<file path="src/rtl/stopwatch_pkg.sv">
// Shared types and constants for the stopwatch control block.
package stopwatch_pkg;

   typedef enum logic [1:0] {
      IDLE  = 2'd0,
      RUN   = 2'd1,
      PAUSE = 2'd2
   } sw_state_t;

   // Largest value of a ones digit and of a tens digit in MM:SS
   localparam logic [3:0] ONES_MAX = 4'd9;
   localparam logic [3:0] TENS_MAX = 4'd5;

   typedef struct packed {
      logic [3:0] mt;
      logic [3:0] mo;
      logic [3:0] st;
      logic [3:0] so;
   } sw_time_t;

   localparam sw_time_t TIME_ZERO = '0;
   localparam sw_time_t TIME_MAX  = '{mt: TENS_MAX, mo: ONES_MAX, st: TENS_MAX, so: ONES_MAX};

endpackage

</file>
<file path="src/rtl/btn_edge.sv">
// Button synchronizer plus rising-edge detector. Produces a one-cycle event
// per press. The detector only arms once a genuine low level has travelled
// through the synchronizer after reset, so a button already held during
// reset does not fire until it is released and pressed again.
// SYNC_STAGES must be at least 2.
module btn_edge #(
   parameter int SYNC_STAGES = 2
) (
   input  logic clk,
   input  logic rst,
   input  logic btn_in,
   output logic event_out
);

   logic [SYNC_STAGES-1:0] sync_p;
   logic [SYNC_STAGES-1:0] fill_p;
   logic                   prev;
   logic                   armed;
   logic                   level;
   logic                   fill_done;

   assign level     = sync_p[SYNC_STAGES-1];
   assign fill_done = fill_p[SYNC_STAGES-1];

   // Synchronizer chain, fill tracker, previous level and arming flag
   always_ff @(posedge clk or posedge rst) begin
      if (rst) begin
         sync_p <= '0;
         fill_p <= '0;
         prev   <= 1'b0;
         armed  <= 1'b0;
      end else begin
         sync_p <= {sync_p[SYNC_STAGES-2:0], btn_in};
         fill_p <= {fill_p[SYNC_STAGES-2:0], 1'b1};
         prev   <= level;
         armed  <= armed | (fill_done & ~level);
      end
   end

   // Rising edge of the synchronized level, once armed
   always_comb begin
      event_out = fill_done & armed & level & ~prev;
   end

endmodule

</file>
<file path="src/rtl/stopwatch_ctrl.sv">
// Stopwatch controller: IDLE/RUN/PAUSE FSM, MM:SS BCD counter, lap hold
// register and display mux feeding the seven-segment driver.
module stopwatch_ctrl
   import stopwatch_pkg::*;
#(
   parameter int SYNC_STAGES = 2
) (
   input  logic       clk,
   input  logic       rst,
   input  logic       tick,
   input  logic       btn_ss,
   input  logic       btn_clr,
   input  logic       btn_lap,
   output logic [3:0] disp_mt,
   output logic [3:0] disp_mo,
   output logic [3:0] disp_st,
   output logic [3:0] disp_so,
   output logic       running,
   output logic       lap_active,
   output logic       wrap
);

   sw_state_t state, next_state;
   sw_time_t  live, hold, shown;
   logic      ev_ss, ev_clr, ev_lap;
   logic      count_en, zero_cnt, clr_flags, lap_toggle;

   // BCD increment with full MM:SS cascade; 59:59 rolls to 00:00
   function automatic sw_time_t bcd_inc(input sw_time_t t);
      sw_time_t r;
      r = t;
      if (t.so != ONES_MAX) begin
         r.so = t.so + 4'd1;
      end else begin
         r.so = 4'd0;
         if (t.st != TENS_MAX) begin
            r.st = t.st + 4'd1;
         end else begin
            r.st = 4'd0;
            if (t.mo != ONES_MAX) begin
               r.mo = t.mo + 4'd1;
            end else begin
               r.mo = 4'd0;
               r.mt = (t.mt != TENS_MAX) ? t.mt + 4'd1 : 4'd0;
            end
         end
      end
      return r;
   endfunction

   btn_edge #(.SYNC_STAGES(SYNC_STAGES)) u_edge_ss  (.clk(clk), .rst(rst), .btn_in(btn_ss),  .event_out(ev_ss));
   btn_edge #(.SYNC_STAGES(SYNC_STAGES)) u_edge_clr (.clk(clk), .rst(rst), .btn_in(btn_clr), .event_out(ev_clr));
   btn_edge #(.SYNC_STAGES(SYNC_STAGES)) u_edge_lap (.clk(clk), .rst(rst), .btn_in(btn_lap), .event_out(ev_lap));

   // State register; running is registered alongside the state
   always_ff @(posedge clk or posedge rst) begin
      if (rst) begin
         state   <= IDLE;
         running <= 1'b0;
      end else begin
         state   <= next_state;
         running <= (next_state == RUN);
      end
   end

   // Next-state logic; clear beats start/stop while paused
   always_comb begin
      next_state = state;
      case (state)
         IDLE:    if (ev_ss) next_state = RUN;
         RUN:     if (ev_ss) next_state = PAUSE;
         PAUSE: begin
            if (ev_clr)     next_state = IDLE;
            else if (ev_ss) next_state = RUN;
         end
         default: next_state = IDLE;
      endcase
   end

   // Control strobes decoded from the registered state and button events
   always_comb begin
      count_en   = (state == RUN) & tick;
      zero_cnt   = (state != RUN) & ev_clr;
      clr_flags  = (state != RUN) & ev_clr;
      lap_toggle = (state == RUN) & ev_lap;
   end

   // Live count, lap hold register and sticky flags
   always_ff @(posedge clk or posedge rst) begin
      if (rst) begin
         live       <= TIME_ZERO;
         hold       <= TIME_ZERO;
         lap_active <= 1'b0;
         wrap       <= 1'b0;
      end else begin
         if (zero_cnt)      live <= TIME_ZERO;
         else if (count_en) live <= bcd_inc(live);

         if (lap_toggle && !lap_active) hold <= live;

         if (clr_flags)       lap_active <= 1'b0;
         else if (lap_toggle) lap_active <= ~lap_active;

         if (clr_flags)                          wrap <= 1'b0;
         else if (count_en && live == TIME_MAX)  wrap <= 1'b1;
      end
   end

   // Display shows the frozen lap value while a lap is held
   always_comb begin
      shown   = lap_active ? hold : live;
      disp_mt = shown.mt;
      disp_mo = shown.mo;
      disp_st = shown.st;
      disp_so = shown.so;
   end

endmodule

</file>
<file path="config.mk">
export PLATFORM = asap7
export DESIGN_NAME = stopwatch_ctrl
export DESIGN_NICKNAME = d
export VERILOG_FILES = /design/src/rtl/stopwatch_pkg.sv /design/src/rtl/btn_edge.sv /design/src/rtl/stopwatch_ctrl.sv
export SDC_FILE = /design/constraint.sdc
export NUM_CORES = 1
export LEC_CHECK = 0
export BUFFER_PORTS_ARGS = -buffer_cell BUFx2_ASAP7_75t_R
export CORE_ASPECT_RATIO = 1.75
export CORE_MARGIN = 1
export CORE_UTILIZATION = 45
export CORNER = BC
export DETAILED_ROUTE_END_ITERATION = 12
export GPL_TIMING_DRIVEN = 0
export PLACE_DENSITY = 0.67
export RECOVER_POWER = 100
export SKIP_CTS_REPAIR_TIMING = 1
export SYNTH_ARGS = -nofsm -noshare
export SYNTH_HDL_FRONTEND = slang
export SYNTH_SLANG_ARGS = --single-unit
</file>
<file path="constraint.sdc">
# times in ps, capacitances in fF
create_clock -name clk -period 220 [get_ports clk]
set_input_delay 22 -clock clk [delete_from_list [all_inputs] [get_ports clk]]
set_output_delay 22 -clock clk [all_outputs]
set_load 2 [all_outputs]
</file>
==> flow_metrics.env <==
export IMPL_run_status="complete, no violations"
export IMPL_number_of_max_slew_violations_in_the_final_report=0
export IMPL_power_density_nw_per_um2=27200
export IMPL_placement_rows=44
export IMPL_die_width_um=8.84
export IMPL_avgRoutedWirePerCell_um=1.61
export IMPL_finalWeightedCongestion=0.527
export IMPL_ir_worst_vdd_uv=5470
export IMPL_cp_start_kind="flip-flop"
export IMPL_final_core_util=0.558
export IMPL_die_height_um=14.0
export IMPL_cts_root_buffer_cell="BUFx4"
export IMPL_drv_max_cap_violation_count=0
export IMPL_yosysTopAreaCell="DFFASRHQNx1"
export IMPL_initial_core_util=0.456
export IMPL_postSynthAreaPerCell_um2=0.151
export IMPL_tritoncts_num_buffers=5
export IMPL_finalCriticalPeriod_ps=213
export IMPL_crit_arrival_ps=191
export IMPL_number_of_filler_cells_placed_in_the_layout=458
export IMPL_route_m3_wl_um=391
export IMPL_finalSetupViolations=0
export IMPL_iteration_0_drc_count_of_the_detailed_router=51
export IMPL_grt_start_max_net_pins=23
export IMPL_ys_warnings_count=1
export IMPL_critical_path_cell_sequence="BUFx3 -> INVx2 -> BUFx4f -> NAND2x1 -> OA21x2 -> BUFx2"
export IMPL_hold_path_class="primary input to asynchronous set/reset pin"
export IMPL_grt_ovfl_total=0
export IMPL_m4_length_um=39
export IMPL_fin_nets=346
export IMPL_worst_path_required_ps=198
export IMPL_finalHoldWorstSlack_ps=0.633
export IMPL_postSynthCellCount=245
export IMPL_syn_cell_area_um2=36.9
export IMPL_yosysUniqueCellTypes=31
export IMPL_timing_final_crit_share=0.970
export IMPL_startpoint_of_the_worst_setup_timing_path="lap_active"
export IMPL_firstDrtPassIters=3
export IMPL_post_route_cells_drive_above_1_share=0.280
export IMPL_area_growth_synth_to_final_pct=22.3
export IMPL_fraction_of_m4_tracks_used_by_global_routing=0.0195
export IMPL_leakagePower_uw=0.0208
export IMPL_ff_to_ff_path_depth=6
export IMPL_maxClockFrequency_ghz=4.69
export IMPL_top_usage_layer="M3"
export IMPL_clk_pin_slew_ps=19
export IMPL_worstMarginPinSlew_ps=74.5
export IMPL_vias_per_cell=5.86
export IMPL_detailedPlacementHpwl_um=526
export IMPL_track_usage=0.0713
export IMPL_clock_sinks=50
export IMPL_worst_path_cell_with_the_longest_stage_delay="DFFASRHQNx1"
export IMPL_synthDominantCellAreaShare=0.514
export IMPL_rsz0062_at_grt="no"
export IMPL_critPathKind="flip-flop to output pin"
export IMPL_h_tree_depth=2
export IMPL_route_layer_m2_wl_um=240
export IMPL_total_die_area_um2=124
export IMPL_placed_cell_area_um2=43.9
export IMPL_critPathMaxFanout=10
export IMPL_worst_skew_pair_late_latency_ps=43
export IMPL_final_hold_viol_count=0
export IMPL_portBuffers=24
export IMPL_remaining_drcs=0
export IMPL_tritoncts_clock_tree="built"
export IMPL_maximum_buffer_depth_of_the_clock_tree=2
export IMPL_post_place_cells=409
export IMPL_floorplan_io_pins=25
export IMPL_grt_pass1_vias=2272
export IMPL_core_area_um2=80.8
export IMPL_critPathCaptureType="output pin"
export IMPL_number_of_nets_still_failing_antenna_checks_after_routing=0
export IMPL_crit_reg2reg_capture="hold[13]"
export IMPL_gr_usage_m3=0.159
export IMPL_postSynthRegisterBits=50
export IMPL_slew_limit_headroom=0.767
export IMPL_critical_path_reg2reg_startpoint="state[0]"
export IMPL_fin_skew_ps=2.58
export IMPL_synth_top_cells_by_area="DFFASRHQNx1 (51%), OA21x2 (6.4%), AND3x1 (5.7%), AOI21x1 (5.7%), NAND2x1 (4.0%)"
export IMPL_global_route_wire_length_before_repair_mm=1.10
export IMPL_final_cell_count_without_fillers=427
export IMPL_routed_via_count=2503
export IMPL_timing_reg2reg_setup_slack_ps=9
export IMPL_antenna_diode_count=0
export IMPL_setup_tns_ps=0
export IMPL_wirelength_um=689
export IMPL_critPathMaxStageDelay_ps=41
export IMPL_design_area_um2=45.1
export IMPL_grt_m2_usage=0.142
export IMPL_seq_area_frac_synth=0.514
[registers in the layout, indices dropped and copies added, names as in the netlist, 2 cells and up]
name and flops:
u_edge_clr.sync_p 2, state 2, hold 16, u_edge_ss.sync_p 2
u_edge_lap.sync_p 2, live 16
[kinds of logic after synthesis]
family / count (synthesis) / share of synthesized area
AND/OR/NAND/NOR: 82 / 0.212
other: 1 / 0.00119
XOR/XNOR: 3 / 0.0130
buffers and inverters: 44 / 0.0672
AO/OA/AOI/OAI: 65 / 0.193
flip-flops: 50 / 0.514
[placed cells by master (no fill, tap or decap), types with 3 or more instances in the layout]
cell and count:
AND3x1 24, BUFx2 40, AOI21x1 18, OR2x2 5
AND2x2 4, NOR2x1 5, DFFASRHQNx1 50, XNOR2x2 3
AO21x1 14, BUFx4 5, TIEHIx1 51, INVx1 32
BUFx3 5, OA21x2 23, AND4x1 10, NAND2x1 17
OR4x1 8, OAI21x1 4, OR3x1 5
[per-stage QoR]
step	total power [uW]	worst slack (ps)
3_3_place_gp	1040	10.7
3_5_place_dp	1050	8.81
5_1_grt	1270	0.714
2_1_floorplan	910	31.2
6_report	1230	6.67
4_1_cts	1220	-21.8
[final cells by class]
class | count | area (um2) | share of cell area
clock buffer | 6 | 0.685 | 0.0152
tap | 88 | 2.57 | 0.0569
multi-input combinational | 150 | 15.3 | 0.340
inverter | 35 | 1.60 | 0.0356
tie | 51 | 2.23 | 0.0495
buffer | 9 | 0.933 | 0.0207
timing repair buffer | 38 | 2.80 | 0.0621
sequential | 50 | 19.0 | 0.420
[cells in the mapped netlist]
library cell  instances
AND2x4                1
AOI221x1              1
AOI22x1               1
NOR2x1                5
BUFx3                 2
OR3x1                 5
BUFx12f               1
OA22x2                1
NAND2x1              17
AO22x1                1
XNOR2x2               3
BUFx2                 6
AND4x1               10
OR4x1                 8
AND5x2                1
TIEHIx1               1
OR2x2                 5
AND3x1               24
OAI21x1               4
AO32x1                1
AO21x1               14
DFFASRHQNx1          50
AOI21x1              18
INVx4                 1
AND2x2                3
AND5x1                2
INVx1                32
INVx2                 2
NAND2x2               1
OA31x2                1
OA21x2               23
[critical path, delay by kind of cell (launching register included)]
family                 cells  cell delay (ps)
DFF                        1               41
buffers and inverters      4               75
AOI/OAI and AO/OA          1               17
and+or+nand+nor            1               12
[worst max path at each step]
stage / cells past startpoint / slack [ps] / to
floorplan: 5 / 31 / live[13]
global placement: 5 / 11 / live[13]
detailed placement: 5 / 9 / live[13]
CTS: 6 / -22 / disp_mt[0]
global route: 6 / 0.7 / disp_mt[0]
finish: 6 / 7 / disp_mt[0]
[per-layer routing]
layer / vias up / part of all wire
M7: - / 0
M6: 0 / 0
M5: 0 / 0.025
M4: 18 / 0.057
M3: 102 / 0.57
M2: 1410 / 0.35
M1: 973 / -
[where the power goes]
group	internal [uW]	total (uW)	switching [uW]
Combinational	277	561	284
Clock	75.4	177	102
Sequential	401	489	87.8
(Power assumes the default switching activity.)
